`src/rtl/intercept_round_ctrl.sv`:
```
// Intercept game round controller: turns the divider's slow square wave into game ticks,
// sweeps a target across NPOS positions, scores intercepts and times out the round.

package intercept_round_pkg;
    typedef enum logic [1:0] {
        IDLE = 2'b00,
        RUN  = 2'b01,
        HIT  = 2'b10,
        OVER = 2'b11
    } state_t;
endpackage

module intercept_round_ctrl
    import intercept_round_pkg::*;
#(
    parameter int NPOS        = 8,
    parameter int POS_W       = 3,
    parameter int ROUND_TICKS = 50,
    parameter int HIT_TICKS   = 2,
    parameter int SCORE_W     = 8
) (
    input  logic               clk,
    input  logic               reset,
    input  logic               slow_clk,
    input  logic               start,
    input  logic               fire,
    input  logic [POS_W-1:0]   aim,
    output logic [POS_W-1:0]   target_pos,
    output logic [7:0]         time_left,
    output logic [SCORE_W-1:0] score,
    output logic               hit,
    output logic [1:0]         state,
    output logic               game_over
);

    localparam int                 HOLD_W     = $clog2(HIT_TICKS + 1);
    localparam logic [POS_W-1:0]   POS_TOP    = POS_W'(NPOS - 1);
    localparam logic [POS_W-1:0]   POS_BELOW  = POS_W'(NPOS - 2);
    localparam logic [POS_W-1:0]   POS_ONE    = POS_W'(1);
    localparam logic [SCORE_W-1:0] SCORE_ONE  = SCORE_W'(1);
    localparam logic [HOLD_W-1:0]  HOLD_ONE   = HOLD_W'(1);

    state_t            state_q;
    logic              slow_d;
    logic              dir_up;
    logic [HOLD_W-1:0] hold;

    logic tick;
    logic intercept;

    // slow_clk is already synchronous to clk, so a single delay stage is enough.
    assign tick      = slow_clk & ~slow_d;
    assign intercept = fire && (aim == target_pos);
    assign state     = state_q;

    // NOTE: every register here uses <= so all branches see the pre-edge values; a later
    // assignment in the same cycle (the timeout below) intentionally overrides an earlier one.
    always_ff @(posedge clk) begin
        if (!reset) begin
            state_q    <= IDLE;
            slow_d     <= 1'b0;
            dir_up     <= 1'b1;
            hold       <= '0;
            target_pos <= '0;
            time_left  <= '0;
            score      <= '0;
            hit        <= 1'b0;
            game_over  <= 1'b0;
        end else begin
            slow_d <= slow_clk;
            hit    <= 1'b0;

            unique case (state_q)
                IDLE, OVER: begin
                    if (start) begin
                        state_q    <= RUN;
                        game_over  <= 1'b0;
                        time_left  <= 8'(ROUND_TICKS);
                        score      <= '0;
                        target_pos <= '0;
                        dir_up     <= 1'b1;
                        hold       <= '0;
                    end
                end

                RUN: begin
                    if (intercept) begin
                        if (score != '1) score <= score + SCORE_ONE;
                        hit     <= 1'b1;
                        state_q <= HIT;
                        hold    <= HOLD_W'(HIT_TICKS);
                    end else if (tick) begin
                        // Ends reflect immediately, so the target never dwells on 0 or NPOS-1.
                        if (dir_up) begin
                            if (target_pos == POS_TOP) begin
                                target_pos <= POS_BELOW;
                                dir_up     <= 1'b0;
                            end else begin
                                target_pos <= target_pos + POS_ONE;
                            end
                        end else begin
                            if (target_pos == '0) begin
                                target_pos <= POS_ONE;
                                dir_up     <= 1'b1;
                            end else begin
                                target_pos <= target_pos - POS_ONE;
                            end
                        end
                    end
                end

                HIT: begin
                    if (tick) begin
                        hold <= hold - HOLD_ONE;
                        if (hold <= HOLD_ONE) state_q <= RUN;
                    end
                end

                default: state_q <= IDLE;
            endcase

            // The round clock runs in RUN and HIT and wins over any transition above.
            if (tick && (state_q == RUN || state_q == HIT)) begin
                if (time_left <= 8'd1) begin
                    time_left <= '0;
                    state_q   <= OVER;
                    game_over <= 1'b1;
                end else begin
                    time_left <= time_left - 8'd1;
                end
            end
        end
    end

endmodule

```
`config.mk`:
```
export PLATFORM = ihp-sg13g2
export DESIGN_NAME = intercept_round_ctrl
export DESIGN_NICKNAME = d
export VERILOG_FILES = /design/src/rtl/intercept_round_ctrl.sv
export SDC_FILE = /design/constraint.sdc
export NUM_CORES = 1
export LEC_CHECK = 0
export BUFFER_PORTS_ARGS = -buffer_cell sg13g2_buf_2
export CORE_MARGIN = 25
export CORE_UTILIZATION = 30
export CTS_CLUSTER_DIAMETER = 40
export CTS_CLUSTER_SIZE = 8
export DETAILED_ROUTE_END_ITERATION = 12
export GPL_TIMING_DRIVEN = 0
export PLACE_DENSITY = 0.56
export SLEW_MARGIN = 20
export SYNTH_ARGS = -nofsm -noshare
export SYNTH_HDL_FRONTEND = slang
export SYNTH_SLANG_ARGS = --single-unit
```
`constraint.sdc`:
```
create_clock -name clk -period 1.5 [get_ports clk]
set_input_delay 0.45 -clock clk [delete_from_list [all_inputs] [get_ports clk]]
set_output_delay 0.45 -clock clk [all_outputs]
set_load 0.01 [all_outputs]
```
`ihp-sg13g2_excerpts/config.mk`:
```
# Excerpt of ihp-sg13g2/config.mk
# A value set with ?= is a default, which the design's own settings replace.
export DONT_USE_CELLS += \
sg13g2_lgcp_1 \
sg13g2_sighold \
sg13g2_slgcp_1 \
sg13g2_dfrbp_2
export IO_PLACER_V ?= Metal2
export IO_PLACER_H ?= Metal3
export MIN_ROUTING_LAYER    ?= Metal2
export MAX_ROUTING_LAYER    ?= Metal5
```
`ihp-sg13g2_excerpts/tech.lef`:
```
# Excerpt of ihp-sg13g2/lef/sg13g2_tech.lef
LAYER Metal1
  TYPE ROUTING ;
  DIRECTION HORIZONTAL ;
  PITCH 0.42 ;
  WIDTH 0.16 ;
END Metal1
LAYER Metal2
  TYPE ROUTING ;
  DIRECTION VERTICAL ;
  PITCH 0.48 ;
  WIDTH 0.20 ;
END Metal2
LAYER Metal3
  TYPE ROUTING ;
  DIRECTION HORIZONTAL ;
  PITCH 0.42 ;
  WIDTH 0.20 ;
END Metal3
LAYER Metal4
  TYPE ROUTING ;
  DIRECTION VERTICAL ;
  PITCH 0.48 ;
  WIDTH 0.20 ;
END Metal4
LAYER Metal5
  TYPE ROUTING ;
  DIRECTION HORIZONTAL ;
  PITCH 0.42 ;
  WIDTH 0.20 ;
END Metal5
# Excerpt of ihp-sg13g2/lef/sg13g2_stdcell.lef
SITE CoreSite
  CLASS CORE ;
  SIZE 0.48 BY 3.78 ;
END CoreSite
```
`ihp-sg13g2_excerpts/setRC.tcl`:
```
# Excerpt of ihp-sg13g2/setRC.tcl
# Resistance in kohm and capacitance in pF, per um of wire. Final timing uses extracted values instead.
set_layer_rc -layer Metal2 -resistance 2.53519E-03 -capacitance 1.69121E-04
set_layer_rc -layer Metal3 -resistance 1.54329E-03 -capacitance 1.82832E-04
set_layer_rc -layer Metal4 -resistance 6.31424E-04 -capacitance 1.66454E-04
set_layer_rc -layer Metal5 -resistance 6.84051E-04 -capacitance 8.57431E-05
set_wire_rc -signal -resistance 2.07259E-03 -capacitance 1.73072E-04
set_wire_rc -clock -resistance 2.48603E-03 -capacitance 1.44812E-04
```
`ihp-sg13g2_excerpts/cells.lib`:
```
/* An excerpt, not the whole library; the values are those that the flow read. Cells: for some kinds
   of gate, the type with the most instances after synthesis of run 1. It also covers part of the
   worst setup path after layout of run 1. Delay tables are given for some arcs of that path, cut to
   the rows and columns near its slews and loads. Other cells, attributes and tables are omitted. */
/* ihp-sg13g2/lib/sg13g2_stdcell_typ_1p20V_25C.lib */
library (sg13g2_stdcell_typ_1p20V_25C) {
  delay_model : table_lookup;
  capacitive_load_unit (1,pf);
  leakage_power_unit : "1pW";
  time_unit : "1ns";
  voltage_unit : "1V";
  nom_temperature : 25;
  nom_voltage : 1.2;
  operating_conditions (sg13g2_stdcell_typ_1p20V_25C) {
    process : 1;
    temperature : 25;
    voltage : 1.2;
  }
  lu_table_template (TIMING_DELAY_7x7ds1) {
    variable_1 : input_net_transition;
    variable_2 : total_output_net_capacitance;
  }
  cell (sg13g2_a21oi_1) {
    area : 9.072;
    cell_leakage_power : 114.477;
    pin (Y) {
      direction : "output";
      function : "!((A1*A2)+B1)";
      timing () {
        related_pin : "A1";
        timing_sense : negative_unate;
        timing_type : combinational;
        cell_fall (TIMING_DELAY_7x7ds1) {
          index_1 ("0.0186, 0.0966");
          index_2 ("0.001, 0.0234");
          values ( \
            "0.0394872, 0.134277", \
            "0.0686326, 0.176287" \
          );
        }
      }
    }
    pin (A1) {
      direction : "input";
      capacitance : 0.00301392;
    }
    pin (A2) {
      direction : "input";
      capacitance : 0.00304949;
    }
    pin (B1) {
      direction : "input";
      capacitance : 0.00287829;
    }
  }
  cell (sg13g2_buf_1) {
    area : 7.2576;
    pin (X) {
      direction : "output";
      function : "A";
      timing () {
        related_pin : "A";
        timing_sense : positive_unate;
        timing_type : combinational;
        cell_rise (TIMING_DELAY_7x7ds1) {
          index_1 ("0.0186, 0.0966");
          index_2 ("0.001, 0.0234");
          values ( \
            "0.0497009, 0.115315", \
            "0.0829743, 0.149228" \
          );
        }
      }
    }
    pin (A) {
      direction : "input";
      capacitance : 0.00226339;
    }
  }
  cell (sg13g2_buf_4) {
    area : 14.5152;
    pin (X) {
      direction : "output";
      function : "A";
      timing () {
        related_pin : "A";
        timing_sense : positive_unate;
        timing_type : combinational;
        cell_fall (TIMING_DELAY_7x7ds1) {
          index_1 ("0.0186, 0.0966");
          index_2 ("0.001, 0.0936");
          values ( \
            "0.0624446, 0.126646", \
            "0.0998451, 0.165055" \
          );
        }
      }
    }
    pin (A) {
      direction : "input";
      capacitance : 0.00370215;
    }
  }
  cell (sg13g2_dfrbpq_1) {
    area : 48.9888;
    cell_leakage_power : 510.516;
    pin (Q) {
      direction : "output";
      function : "IQ";
      timing () {
        related_pin : "CLK";
        timing_sense : non_unate;
        timing_type : rising_edge;
        cell_fall (TIMING_DELAY_7x7ds1) {
          index_1 ("0.0186, 0.0966, 0.174");
          index_2 ("0.001, 0.0234");
          values ( \
            "0.154285, 0.209118", \
            "0.191894, 0.246853", \
            "0.217177, 0.272107" \
          );
        }
      }
    }
    pin (CLK) {
      direction : "input";
      capacitance : 0.00276968;
    }
    pin (D) {
      direction : "input";
      capacitance : 0.00141962;
    }
    pin (RESET_B) {
      direction : "input";
      capacitance : 0.00508666;
    }
    ff (IQ,IQN) {
      clear : "RESET_B'";
      clocked_on : "CLK";
      next_state : "D";
    }
  }
  cell (sg13g2_nand2b_1) {
    area : 9.072;
    cell_leakage_power : 128.618;
    pin (Y) {
      direction : "output";
      function : "!(!A_N*B)";
    }
    pin (A_N) {
      direction : "input";
      capacitance : 0.00224218;
    }
    pin (B) {
      direction : "input";
      capacitance : 0.00302537;
    }
  }
  cell (sg13g2_nand2b_2) {
    area : 14.5152;
    pin (Y) {
      direction : "output";
      function : "!(!A_N*B)";
      timing () {
        related_pin : "B";
        timing_sense : negative_unate;
        timing_type : combinational;
        cell_rise (TIMING_DELAY_7x7ds1) {
          index_1 ("0.0186, 0.0966");
          index_2 ("0.001, 0.0468, 0.078");
          values ( \
            "0.0202435, 0.0865096, 0.129812", \
            "0.0386663, 0.129232, 0.174052" \
          );
        }
      }
    }
    pin (A_N) {
      direction : "input";
      capacitance : 0.00219968;
    }
    pin (B) {
      direction : "input";
      capacitance : 0.00561566;
    }
  }
  cell (sg13g2_nor2_1) {
    area : 7.2576;
    cell_leakage_power : 82.9235;
    pin (Y) {
      direction : "output";
      function : "!(A+B)";
    }
    pin (A) {
      direction : "input";
      capacitance : 0.00304068;
    }
    pin (B) {
      direction : "input";
      capacitance : 0.00291906;
    }
  }
  cell (sg13g2_nor4_1) {
    area : 10.8864;
    pin (Y) {
      direction : "output";
      function : "!(A+B+C+D)";
      timing () {
        related_pin : "B";
        timing_sense : negative_unate;
        timing_type : combinational;
        cell_rise (TIMING_DELAY_7x7ds1) {
          index_1 ("0.0186, 0.0966");
          index_2 ("0.001, 0.0234");
          values ( \
            "0.110973, 0.377816", \
            "0.136035, 0.404107" \
          );
        }
      }
    }
    pin (A) {
      direction : "input";
      capacitance : 0.00298675;
    }
    pin (B) {
      direction : "input";
      capacitance : 0.003003;
    }
    pin (C) {
      direction : "input";
      capacitance : 0.00297233;
    }
    pin (D) {
      direction : "input";
      capacitance : 0.00283259;
    }
  }
  cell (sg13g2_o21ai_1) {
    area : 9.072;
    cell_leakage_power : 126.64;
    pin (Y) {
      direction : "output";
      function : "!((A1+A2)*B1)";
    }
    pin (A1) {
      direction : "input";
      capacitance : 0.00337155;
    }
    pin (A2) {
      direction : "input";
      capacitance : 0.0033406;
    }
    pin (B1) {
      direction : "input";
      capacitance : 0.00320963;
    }
  }
}
```
Word-level counts from Yosys, hierarchy flattened --
Cells that the tools add are included. W data, S select, Z words.
Operators by class: add/sub/neg operators 5, $lt $le $gt $ge 2, equality and inequality tests 12, multiplexer cells 38, bitwise gates (word level) 2, reductions and logical operators 14
Operators by type and width (count):
- $mux W8 | 7
- $mux W2 | 9
- $mux W3 | 6
- $pmux W8 S2 | 1
- $ne A2 B2 Y1 const B | 6
- $pmux W2 S3 | 2
- $mux W1 | 11
- $add A8 B1 Y8 const B | 1
- $le A8 B1 Y1 const B | 1
- $ne A8 B8 Y1 const B | 1
- $reduce_and A4 Y1 | 2
- $sub A8 B1 Y8 const B | 1
- $pmux W3 S2 | 1
- $reduce_bool A2 Y1 | 3
- $eq A2 B2 Y1 const B | 2
- $reduce_and A2 Y1 | 2
- $add A3 B1 Y3 const B | 1
- $eq A3 B3 Y1 | 1
- $eq A3 B3 Y1 const B | 1
- $logic_not A3 Y1 | 1
- $reduce_and A3 Y1 | 1
- $sub A3 B1 Y3 const B | 1
- $eq A2 B1 Y1 const B | 1
- $le A2 B1 Y1 const B | 1
- other kinds (8) | 9
Word-level totals: register bits after elaboration 27, input bits 8, output and inout bits 23, word-level logic and storage cells 82

Depth between registers and ports, before layout --
Gate-level depths: netlist of run 1.
depth after elaboration 6, gate-level depth with buffers 8, mapped depth without buffers 5

Least setup slack after synthesis of run 1 --
No wires, ideal clock.
kind input -> register, from in aim[1], to reg target_pos[0], setup time 0.120 ns, arrival 1.176 ns, required time 1.380 ns, slack 0.204 ns, stages 6, buffers on the path 1, cell sequence xor2_1 -> or4_1 -> buf_8 -> nand3_1 -> mux2_1 -> nor2_2
Between the ends: word-level cells in the longest chain between the ends 4
Ends and longest elaborated chain:
- start, declared | RTL line 27 | input logic [POS_W-1:0] aim,
- $eq A3 B3 Y1 | RTL line 53 | assign intercept = fire && (aim == target_pos);
- $logic_and A1 B1 Y1 | RTL line 53
- $ne A2 B2 Y1 (no source line)
- $reduce_and A4 Y1 (no source line)
- end signal, assigned | RTL line 99 | target_pos <= target_pos + POS_ONE;
- end signal, assigned | RTL line 106 | target_pos <= target_pos - POS_ONE;
- end, declared | RTL line 28 | output logic [POS_W-1:0] target_pos,
No other way between the ends. A chain may end at the register's enable or synchronous reset.

Worst setup path in the final report of run 1 --
from reg state_q[0], in the netlist state[0], to reg time_left[5]
Between the ends: word-level cells in the longest chain between the ends 5, elaborated cells between the ends (all ways) 11, those cells by class eq/ne (3); mux (1); reduce/logical (7)
Ends and longest elaborated chain:
- start, declared | RTL line 43 | state_t state_q;
- start signal, assigned | RTL line 60 | state_q <= IDLE;
- start signal, assigned | RTL line 76 | state_q <= RUN;
- start signal, assigned | RTL line 90 | state_q <= HIT;
- $eq A2 B1 Y1 / $eq A2 B2 Y1 (equally long branches) | RTL line 123 | if (tick && (state_q == RUN || state_q == HIT)) begin
- $logic_or A1 B1 Y1 | RTL line 123
- $logic_and A1 B1 Y1 | RTL line 123
- $reduce_bool A2 Y1 (no source line)
- $reduce_and A2 Y1 (no source line)
- end signal, assigned | RTL line 78 | time_left <= 8'(ROUND_TICKS);
- end signal, assigned | RTL line 129 | time_left <= time_left - 8'd1;
- end, declared | RTL line 29 | output logic [7:0] time_left,
Parallel ways exist; a longest one is shown, timed or not.

Cells and area after synthesis of run 1, for the excerpt's cell types --
Cells by type:
- dfrbpq_1 | count 27, area 1322.7 um^2
- a21oi_1 | count 22, area 199.6 um^2
- o21ai_1 | count 17, area 154.2 um^2
- nand2b_1 | count 13, area 117.9 um^2
- nor2_1 | count 12, area 87.1 um^2
- nor4_1 | count 6, area 65.3 um^2
- buf_1 | count 2, area 14.5 um^2
- buf_4 | count 1, area 14.5 um^2
- nand2b_2 | count 1, area 14.5 um^2
- types not in the excerpt (24) | count 98, area 1006.8 um^2
- all cells | count 199, area 2997.2 um^2

Cell delays on the worst setup path of the routed design of run 1 --
With extracted wires. A load is pins plus wire; the timer also models wire resistance, so a delay can differ from the table's value at that load.
Launch: kind register -> register, clock arrival at the launching flip-flop 0.1978 ns
Arc by arc:
- dfrbpq_1 | pins CLK to Q, edges rise to fall, wire delay to the input 0.0000 ns, slew at the input 0.0537 ns, fanout 2, load 0.0134 pF, cell delay 0.2016 ns, output arrival 0.3994 ns
- buf_8 | pins A to X, edges fall to fall, wire delay to the input 0.0001 ns, slew at the input 0.0494 ns, fanout 2, load 0.0094 pF, cell delay 0.0807 ns, output arrival 0.4803 ns
- buf_2 | pins A to X, edges fall to fall, wire delay to the input 0.0001 ns, slew at the input 0.0203 ns, fanout 8, load 0.0335 pF, cell delay 0.1053 ns, output arrival 0.5857 ns
- nand2b_1 | pins B to Y, edges fall to rise, wire delay to the input 0.0003 ns, slew at the input 0.0630 ns, fanout 1, load 0.0034 pF, cell delay 0.0492 ns, output arrival 0.6352 ns
- buf_2 | pins A to X, edges rise to rise, wire delay to the input 0.0000 ns, slew at the input 0.0369 ns, fanout 2, load 0.0099 pF, cell delay 0.0785 ns, output arrival 0.7137 ns
- buf_4 | pins A to X, edges rise to rise, wire delay to the input 0.0001 ns, slew at the input 0.0319 ns, fanout 8, load 0.0435 pF, cell delay 0.1125 ns, output arrival 0.8263 ns
- nand3_1 | pins B to Y, edges rise to fall, wire delay to the input 0.0003 ns, slew at the input 0.0583 ns, fanout 1, load 0.0041 pF, cell delay 0.0861 ns, output arrival 0.9127 ns
- buf_4 | pins A to X, edges fall to fall, wire delay to the input 0.0000 ns, slew at the input 0.0617 ns, fanout 3, load 0.0199 pF, cell delay 0.0962 ns, output arrival 1.0090 ns
- buf_4 | pins A to X, edges fall to fall, wire delay to the input 0.0003 ns, slew at the input 0.0305 ns, fanout 8, load 0.0439 pF, cell delay 0.0974 ns, output arrival 1.1067 ns
- nand2b_2 | pins B to Y, edges fall to rise, wire delay to the input 0.0012 ns, slew at the input 0.0471 ns, fanout 5, load 0.0213 pF, cell delay 0.0602 ns, output arrival 1.1680 ns
- buf_1 | pins A to X, edges rise to rise, wire delay to the input 0.0001 ns, slew at the input 0.0609 ns, fanout 1, load 0.0048 pF, cell delay 0.0790 ns, output arrival 1.2471 ns
- a21oi_1 | pins A1 to Y, edges rise to fall, wire delay to the input 0.0001 ns, slew at the input 0.0305 ns, fanout 1, load 0.0038 pF, cell delay 0.0562 ns, output arrival 1.3034 ns
- nor4_1 | pins B to Y, edges fall to rise, wire delay to the input 0.0000 ns, slew at the input 0.0447 ns, fanout 1, load 0.0020 pF, cell delay 0.1319 ns, output arrival 1.4352 ns
End of the path: arrival 1.4352 ns, required time 1.5574 ns, slack 0.1222 ns

==> flow_summary.yaml, run 1 <==
clock_network:
  clkLatencyLatePin_ps: 200
  max-clock-path-buffers: 2
  cts_tree: "done"
  holdBufCountCts: 0
  cts_inserted_buffers: 5
  h-tree-depth: 2
  cts.sinks: 27
  worst_setup_hold_path_clk_slew_ps: 50
  cts-root-buf: "buf_4"
drt:
  remaining_drc_errors: 0
  finalWirelength_mm: 6.39
  average_via_count_per_standard_cell: 5.86
  antenna_violating_nets_post_route: 0
  via_count: 1599
  wirelength_metal2_mm: 3.39
  routed-wl-metal4_um: 73
  drtPass1Iterations: 4
  routedWlPerCell_um: 23.4
  wl_metal3_mm: 2.93
  iter_0_drt_violations: 95
floorplan:
  tapCellCount: 0
  floorplan.die.height_um: 150
  io_pins: 31
  die_area_um2: 22500
  starting_density_of_the_core_pct: 30.7
  placeableCoreArea_um2: 9770
  fp-row-count: 26
  horizontal_extent_of_the_die_um: 150
min_path:
  holdPathStages: 2
  hold_path_class: "reg -> reg"
place:
  placedInstanceArea_um2: 3510
  port_buffers: 30
  placement_setup_slack_ps: -174
  place_congestion: 0.511
  dpl.hpwl_mm: 4.92
  numPlacedInstances: 262
flow_run:
  max_cap_viol_count: 0
layout:
  antenna_cells_inserted: 0
  drive_above_1_share_pct: 18.7
  syn_to_final_growth_pct: 21.7
  finish.instance_area_um2: 3650
  final_net_count: 282
  layout.cells.non_filler: 273
pwr:
  power.density_nw_per_um2: 429
  p_leak_uw: 0.392
  peakVddDrop_uv: 4130
sta:
  rsz0062_at_grt: "no"
  finalCriticalPeriod_ps: 1380
  finClkSkew_ps: 5.45
  timing.final.max_slew_violations: 0
  finalSetupViolCount: 0
  worstMarginPinSlew_ps: 349
  slew_headroom_pct: 86.1
  fanout_violations: 0
  layout_worst_path_cycle_share_pct: 91.9
  finalWorstSetupSlack_ps: 122
  finalHoldViolations: 0
  fmax_mhz: 726
  timing.hold.ws_ps: 289
global_route:
  antenna_found_initial: 0
  maximum_number_of_pins_on_one_net_before_global_route_repair: 9
  number_of_global_route_vias_before_repair: 1630
  grt_first_pass_wirelength_mm: 10.1
  grt_use_total_pct: 4.01
  overflow: 0
yosys:
  postSynthRegisterBits: 27
  post_synth_instance_area_um2: 3000
  fraction_of_the_yosys_area_taken_by_sequential_cells_pct: 44.1
  synth.lib_cells_used.distinct: 33
  yosys_warnings: 1
  syn_inst: 199
  syn_area_per_cell_um2: 15.1
setup_path:
  timing.critical_path.slowest_stage_cell: "dfrbpq_1"
  crit_family: "buffers and inverters"
  cp_num_buf_inv: 7
  worstPathCellList: "buf_8 -> buf_2 -> nand2b_1 -> buf_2 -> buf_4 -> nand3_1 -> buf_4 -> buf_4 -> nand2b_2 -> buf_1 -> a21oi_1 -> nor4_1"
  timing.critical_path.slowest_cell_delay_ps: 200
  path_depth: 12
  crit_fanout: 8
  end_kind: "flop"
  r2r_cells: 12
  timing.critical_path.mode_cell: "buf_4"
  timing.critical_path.from_type: "flop"
  worstSetupPathType: "reg -> reg"
  cp.required_ps: 1560
  worst_ep_arrival_time_ps: 1440
  regToRegSetupSlack_ps: 120
run_status:
  outcome: "finished, final reports clean"
-- cells in the final DEF (no fill, tap or decap), types with 3 or more instances in the layout --
master,count
nor3_1,6
nor2b_1,4
or4_1,3
tiehi,27
and3_1,4
nor4_1,6
buf_2,33
a21o_1,3
xor2_1,3
buf_4,8
nor2_1,12
a22oi_1,5
a221oi_1,4
inv_1,11
a21oi_1,22
and2_1,8
nand4_1,4
o21ai_1,17
nand2b_1,12
nand2_1,13
nand3_1,12
dfrbpq_1,27
buf_1,11
nand3b_1,4
-- layout make-up --
| cell class | count | area, µm² |
|---|---|---|
| plain buffers | 7 | 94.3 |
| clock buffers | 5 | 72.6 |
| clock inverters | 1 | 5.44 |
| fillers | 651 | 6120 |
| inverters | 10 | 54.4 |
| multi-input cells | 154 | 1530 |
| flip-flops and latches | 27 | 1320 |
| tie cells | 27 | 196 |
| repair buffers | 42 | 376 |
-- logic make-up (layout without fill, tap and decap cells) --
kind of cell | Yosys count | after routing | share of synthesized area (%)
AO/OA/AOI/OAI | 52 | 52 | 17.3
XOR/XNOR | 3 | 3 | 1.45
buffers and inverters | 17 | 65 | 4.96
flip-flops | 27 | 27 | 44.1
multiplexers | 2 | 2 | 1.21
other | 1 | 27 | 0.242
AND/OR/NAND/NOR | 97 | 97 | 30.7
-- worst paths after layout --
| kind | endpoint | start |
|---|---|---|
| min | time_left[7] | time_left[7] |
| max reg2reg | time_left[5] | state[0] |
| max | time_left[5] | state[0] |
| min reg2reg | time_left[7] | time_left[7] |
-- flip-flops by register name (all words and copies together), names as in the netlist --
signal,flops
target_pos,3
state,2
dir_up,1
time_left,8
game_over,1
score,8
hold,2
slow_d,1
hit,1
-- what timing repair did --
action,in CTS,in global routing
endpoints found under the setup margin,11,10
resized for setup,4,3
endpoints found under the hold margin,0,0
pin swaps,0,1
setup buffers,1,4
-- cell usage after synthesis, drive strengths merged --
cell | number | share of area [%]
dfrbpq | 27 | 44
a21oi | 23 | 7.1
o21ai | 17 | 5.1
nand2b | 14 | 4.4
nor2 | 14 | 3.6
nand2 | 13 | 3.1
nand3 | 12 | 3.6
inv | 10 | 1.8
and2 | 9 | 2.7
buf | 7 | 3.1
nor3 | 6 | 1.8
nor4 | 6 | 2.2
a22oi | 5 | 1.8
a221oi | 4 | 1.9
and3 | 4 | 1.7
nand3b | 4 | 1.7
nand4 | 4 | 1.5
nor2b | 4 | 1.2
or4 | 4 | 2.0
a21o | 3 | 1.3
xor2 | 3 | 1.5
mux2 | 2 | 1.2
or2 | 2 | 0.67
or3 | 1 | 0.42
tiehi | 1 | 0.24
-- layer usage --
metal / track usage (%) / part of all wire (%)
Metal2: 9.59 / 53
Metal3: 6.76 / 46
Metal4: 0 / 1.1
Metal5: 0 / 0
-- report_power, final --
group	switching, µW	internal, µW
sequential	23.9	1010
combinational	139	111
clock	158	126
total	322	1240
-- metrics by stage --
stage	TNS [ps]	total power (µW)	util, %
2_1_floorplan	0	1200	-
3_3_place_gp	0	1270	35.4
3_5_place_dp	-1110	1280	35.9
4_1_cts	0	1570	36.9
5_1_grt	0	1640	37.3
6_report	0	1570	37.3
-- worst min-delay path, cell delays in order, from the launching register on --
cell and delay [ps]:
dfrbpq_1 190, nand2_1 40, a21oi_1 30
(Power assumes the default switching activity.)
==> run 2, diff against run 1 <==
--- a/config.mk
+++ b/config.mk
@@ -5,6 +5,7 @@
 export SDC_FILE = /design/constraint.sdc
 export NUM_CORES = 1
 export LEC_CHECK = 0
+export ABC_CLOCK_PERIOD_IN_PS = 1170
 export BUFFER_PORTS_ARGS = -buffer_cell sg13g2_buf_2
 export CORE_MARGIN = 25
 export CORE_UTILIZATION = 30
@@ -12,7 +13,7 @@
 export CTS_CLUSTER_SIZE = 8
 export DETAILED_ROUTE_END_ITERATION = 12
 export GPL_TIMING_DRIVEN = 0
-export PLACE_DENSITY = 0.56
+export PLACE_DENSITY = 0.58
 export SLEW_MARGIN = 20
 export SYNTH_ARGS = -nofsm -noshare
 export SYNTH_HDL_FRONTEND = slang
==> constraint.sdc (replaced) <==
create_clock -name clk -period 1.17 [get_ports clk]
set_input_delay 0.351 -clock clk [delete_from_list [all_inputs] [get_ports clk]]
set_output_delay 0.351 -clock clk [all_outputs]
set_load 0.01 [all_outputs]
==> run 2 against run 1 <==
  * The flow now finishes with violations (negative setup slack)
  * Worst hold slack gained 19 ps
  * Sequential share of layout area shrank 2.8 points
  * Critical path depth shrank 4
  * Worst setup slack lost 170 ps
  * Total power grew 32%
  * Combinational power grew 49%
  * Count of clock-buffer cells in the layout is the same
  * Register-to-register slack lost 170 ps
  * Maximum frequency grew 13%
  * Core utilization grew 3.4 points
  * Clock skew shrank 1.5 ps
  * Die area is the same
  * Critical endpoint is now target_pos[0]
==> flow_summary.yaml, run 2 (synthesis results as in run 1) <==
run_status:
  outcome: "finished, violations left"
  violations: "negative setup slack"
setup_path:
  critical_path.reg2reg.startpoint: "target_pos[1]"
  cp.required_ps: 1250
  worstSetupPathType: "reg -> reg"
  cp_num_buf_inv: 3
  crit_fanout: 8
  timing.critical_path.mode_cell: "buf_8"
  timing.critical_path.slowest_cell_delay_ps: 240
  critical_path_origin: "target_pos[1]"
  worst_ep_arrival_time_ps: 1290
  crit_family: "simple AND/OR/NAND/NOR gates"
  timing.critical_path.from_type: "flop"
  timing.critical_path.slowest_stage_cell: "or4_1"
  end_kind: "flop"
  worstPathCellList: "buf_8 -> xor2_1 -> or4_1 -> buf_8 -> nand3_1 -> buf_4 -> mux2_1 -> nor2_2"
clock_network:
  cts-root-buf: "buf_4"
  cts_inserted_buffers: 5
  max-clock-path-buffers: 2
  cts_tree: "done"
  worst_setup_hold_path_clk_slew_ps: 50
  cts.sinks: 27
  clkLatencyLatePin_ps: 190
  h-tree-depth: 2
floorplan:
  die_area_um2: 22500
  horizontal_extent_of_the_die_um: 150
  placeableCoreArea_um2: 9770
  io_pins: 31
  tapCellCount: 0
  fp-row-count: 26
  starting_density_of_the_core_pct: 30.7
  floorplan.die.height_um: 150
pwr:
  combPwrFrac_pct: 18.1
  peakVddDrop_uv: 4960
  sw_frac_of_total_pct: 20.6
  power_switching_uw: 424
  pwr-share-seq_pct: 64.2
  internal-power_uw: 1640
  power.density_nw_per_um2: 517
  p_leak_uw: 0.374
  share_clk_of_total_power_pct: 17.6
  post-layout-total-power_uw: 2060
layout:
  layout.cells.most_common: "buf_1"
  finish.instance_area_um2: 3980
  syn_to_final_growth_pct: 32.9
  reg_top3: "score (8), time_left (8), target_pos (3)"
  drive_above_1_share_pct: 22.5
  mostFrequentLayoutCells: "buf_1, buf_2, tiehi"
  antenna_cells_inserted: 0
  final_net_count: 307
  layout.cells.non_filler: 298
sta:
  finalCriticalPeriod_ps: 1210
  finClkSkew_ps: 3.99
  rsz0062_at_grt: "yes"
  worstMarginPinSlew_ps: 283
  finalHoldViolations: 0
  fanout_violations: 0
  finalWorstSetupSlack_ps: -44.6
  finalSetupViolCount: 3
  layout_worst_path_cycle_share_pct: 104
  fmax_mhz: 823
  timing.final.max_slew_violations: 0
  slew_headroom_pct: 88.7
  setup_total_negative_slack_ps: -113
global_route:
  maximum_number_of_pins_on_one_net_before_global_route_repair: 9
  overflow: 0
  antenna_found_initial: 0
  grt_use_total_pct: 4.02
  number_of_global_route_vias_before_repair: 1590
  grt_first_pass_wirelength_mm: 10.1
min_path:
  worst_hold_startpoint: "time_left[7]"
  hold_path_class: "reg -> reg"
place:
  place_congestion: 0.488
  port_buffers: 30
  dpl.hpwl_mm: 4.89
  placedInstanceArea_um2: 3510
  numPlacedInstances: 262
drt:
  antenna_violating_nets_post_route: 0
  average_via_count_per_standard_cell: 5.74
  via_count: 1712
  iter_0_drt_violations: 128
  routedWlPerCell_um: 22.6
  drtPass1Iterations: 4
  finalWirelength_mm: 6.74
  remaining_drc_errors: 0
flow_run:
  max_cap_viol_count: 0
run 2: changes by cell type in the layout (fill, tap and decap cells not counted), sizes merged:
cell  previous run  this run
buf             54        79
run 2: per-stage QoR:
| step | utilization (%) | setup slack [ps] | hold slack [ps] |
|---|---|---|---|
| floorplan | - | -26.8 | 284 |
| global placement | 35.4 | -242 | 282 |
| detailed placement | 35.9 | -507 | 293 |
| CTS | 38.3 | -48.9 | 307 |
| global route | 40.8 | -96.0 | 315 |
| finish | 40.8 | -44.6 | 308 |
run 2: power groups by stage:
stage	logic, µW	registers [µW]	clock network, µW
2_1_floorplan	200	1340	0
3_3_place_gp	294	1340	0
3_5_place_dp	301	1340	0
4_1_cts	347	1320	381
6_report	374	1320	363
5_1_grt	415	1320	424
run 2: timing repair:
| item | 4_1_cts | 5_1_grt |
|---|---|---|
| resized for setup | 19 | 12 |
| setup endpoints to repair | 25 | 24 |
| pin swaps | 7 | 17 |
| setup buffers | 12 | 22 |
| hold buffers | 0 | 0 |
run 2: worst paths after layout:
check	end	slack, ps	cells past startpoint
max	target_pos[0]	-40	8
min	time_left[7]	310	2
max reg2reg	target_pos[0]	-40	8
min reg2reg	time_left[7]	310	2
run 2: worst reg2reg max path: cells and delay by family, from the launching register on:
family	cells	stage delay, ps
flops	1	200
buf+inv	3	280
simple gates	3	330
mux	1	160
xor+xnor	1	120
run 2: cell type report:
type / instances / area [µm²]
Clock buffer: 5 / 72.6
Timing Repair Buffer: 69 / 668
Fill cell: 647 / 5780
Sequential cell: 27 / 1330
Buffer: 5 / 61.7
Multi-Input combinational cell: 154 / 1590
Inverter: 10 / 54.4
Tie cell: 27 / 196
Clock inverter: 1 / 5.44
run 2: routing by layer:
layer	track usage [%]	wire length, µm	part of all wire (%)
Metal4	0	192	2.8
Metal2	9.94	3650	54
Metal3	6.51	2900	43
Metal5	0	0	0
==> run 3, diff against run 2 <==
--- a/config.mk
+++ b/config.mk
@@ -13,7 +13,8 @@
 export CTS_CLUSTER_SIZE = 8
 export DETAILED_ROUTE_END_ITERATION = 12
 export GPL_TIMING_DRIVEN = 0
-export PLACE_DENSITY = 0.58
+export PLACE_DENSITY = 0.53
+export SETUP_SLACK_MARGIN = 0.2
 export SLEW_MARGIN = 20
 export SYNTH_ARGS = -nofsm -noshare
 export SYNTH_HDL_FRONTEND = slang
==> run 3 against run 2 <==
  * Worst hold slack got worse by 3.4 ps
  * Register-to-register slack got worse by 20 ps
  * The run still ends with negative setup slack unresolved
  * Largest power group unchanged
  * Via count increased by 1.5%
==> flow_summary.yaml, run 3 (synthesis results as in run 1) <==
clock_network:
  worst_setup_hold_path_clk_slew_ps: 60
  holdBufCountCts: 0
  cts_inserted_buffers: 5
  cts-root-buf: "buf_4"
  cts_tree: "done"
  cts.sinks: 27
  h-tree-depth: 2
  clkLatencyLatePin_ps: 200
  max-clock-path-buffers: 2
run_status:
  outcome: "finished, violations left"
  violations: "negative setup slack"
drt:
  drtPass1Iterations: 4
  antenna_violating_nets_post_route: 0
  average_via_count_per_standard_cell: 5.55
  wl_metal3_mm: 3.21
  via_count: 1738
  routed-wl-metal4_um: 148
  remaining_drc_errors: 0
  wirelength_metal2_mm: 3.72
  routedWlPerCell_um: 22.7
  iter_0_drt_violations: 144
  finalWirelength_mm: 7.10
floorplan:
  placeableCoreArea_um2: 9770
  starting_density_of_the_core_pct: 30.7
  fp-row-count: 26
  tapCellCount: 0
  horizontal_extent_of_the_die_um: 150
  die_area_um2: 22500
  io_pins: 31
  floorplan.die.height_um: 150
pwr:
  combPwrFrac_pct: 21.2
  power.density_nw_per_um2: 512
  peakVddDrop_uv: 4440
  power_switching_uw: 472
  pwr-share-seq_pct: 60.9
  share_clk_of_total_power_pct: 17.9
  p_leak_uw: 0.359
  sw_frac_of_total_pct: 21.7
  internal-power_uw: 1700
layout:
  mostFrequentLayoutCells: "buf_2, buf_1, tiehi"
  layout.cells.most_common: "buf_2"
  reg_top3: "score (8), time_left (8), target_pos (3)"
  drive_above_1_share_pct: 31.6
  final_net_count: 321
  syn_to_final_growth_pct: 41.5
  finish.instance_area_um2: 4240
  antenna_cells_inserted: 0
  fin_util_pct: 43.4
  fillers: 644
sta:
  slew_headroom_pct: 85.5
  fanout_violations: 0
  layout_worst_path_cycle_share_pct: 105
  rsz0062_at_grt: "yes"
  setup_total_negative_slack_ps: -505
  finalHoldViolations: 0
  finClkSkew_ps: 7.30
  finalWorstSetupSlack_ps: -64.1
  fmax_mhz: 810
  worstMarginPinSlew_ps: 364
  timing.final.max_slew_violations: 0
  finalCriticalPeriod_ps: 1230
  finalSetupViolCount: 16
global_route:
  number_of_global_route_vias_before_repair: 1739
  overflow: 0
  grt_first_pass_wirelength_mm: 11.1
  antenna_found_initial: 0
  maximum_number_of_pins_on_one_net_before_global_route_repair: 9
  grt_use_total_pct: 4.49
flow_run:
  max_cap_viol_count: 0
setup_path:
  worst_ep_arrival_time_ps: 1310
  timing.critical_path.slowest_cell_delay_ps: 200
  end_kind: "flop"
  cp.required_ps: 1240
  worstPathCellList: "buf_8 -> buf_16 -> nand2b_1 -> buf_2 -> buf_8 -> buf_2 -> nor4_2 -> nand4_1 -> a22oi_1"
  timing.critical_path.from_type: "flop"
  crit_fanout: 4
  worstSetupPathType: "reg -> reg"
  timing.critical_path.slowest_stage_cell: "dfrbpq_2"
place:
  dpl.hpwl_mm: 4.90
  port_buffers: 30
  placedInstanceArea_um2: 3510
  place_congestion: 0.507
min_path:
  hold_path_class: "reg -> reg"
## run 3: repair_timing
item / 4_1_cts / 5_1_grt
resized for setup: 29 / 34
setup buffers: 29 / 15
setup endpoints to repair: 27 / 32
pin swaps: 21 / 18
## run 3: worst max-delay path: cells and delay by family (launching register included)
kind / cells / cell delay (ps)
AND/OR/NAND/NOR: 3 / 390
buffers and inverters: 5 / 400
AO/OA/AOI/OAI: 1 / 110
flip-flops: 1 / 200
## run 3: cell type report
| class | instances | area (µm²) | share of cell area [%] |
|---|---|---|---|
| Multi-Input combinational cell | 154 | 1640 | 38.7 |
| Sequential cell | 27 | 1340 | 31.7 |
| Timing Repair Buffer | 81 | 822 | 19.4 |
| Tie cell | 27 | 196 | 4.62 |
| Buffer | 7 | 99.8 | 2.35 |
| Clock buffer | 6 | 79.8 | 1.88 |
| Inverter | 10 | 56.2 | 1.33 |
| Clock inverter | 1 | 5.44 | 0.128 |
## run 3: power by group through the flow
stage / clock network (µW) / registers, µW / logic, µW
after floorplan: 0 / 1340 / 201
after global placement: 0 / 1340 / 294
after detailed placement: 0 / 1340 / 303
after CTS: 405 / 1320 / 394
after global routing: 454 / 1320 / 502
final: 389 / 1320 / 461
## run 3: stage by stage
stage	setup WS [ps]	instances	total power [µW]	hold WS [ps]
after floorplan	-25.6	225	1540	284
after global placement	-214	255	1640	276
after detailed placement	-470	262	1640	281
after CTS	-88.6	298	2120	305
after global routing	-148	313	2280	294
final	-64.1	313	2170	305
## run 3: metal layers
layer	part of all wire, %	up-vias	global-route usage [%]
Metal2	52	771	10.9
Metal1	-	934	-
Metal3	45	30	7.30
Metal4	2.1	3	0.104
Metal5	0.18	-	0
## run 3: worst paths after layout
check	slack (ps)	cells after the start	endpoint	start
setup reg to reg	-60	9	score[5]	state[0]
hold reg to reg	300	2	time_left[7]	time_left[7]
setup / recovery	-60	9	score[5]	state[0]
hold / removal	300	2	time_left[7]	time_left[7]
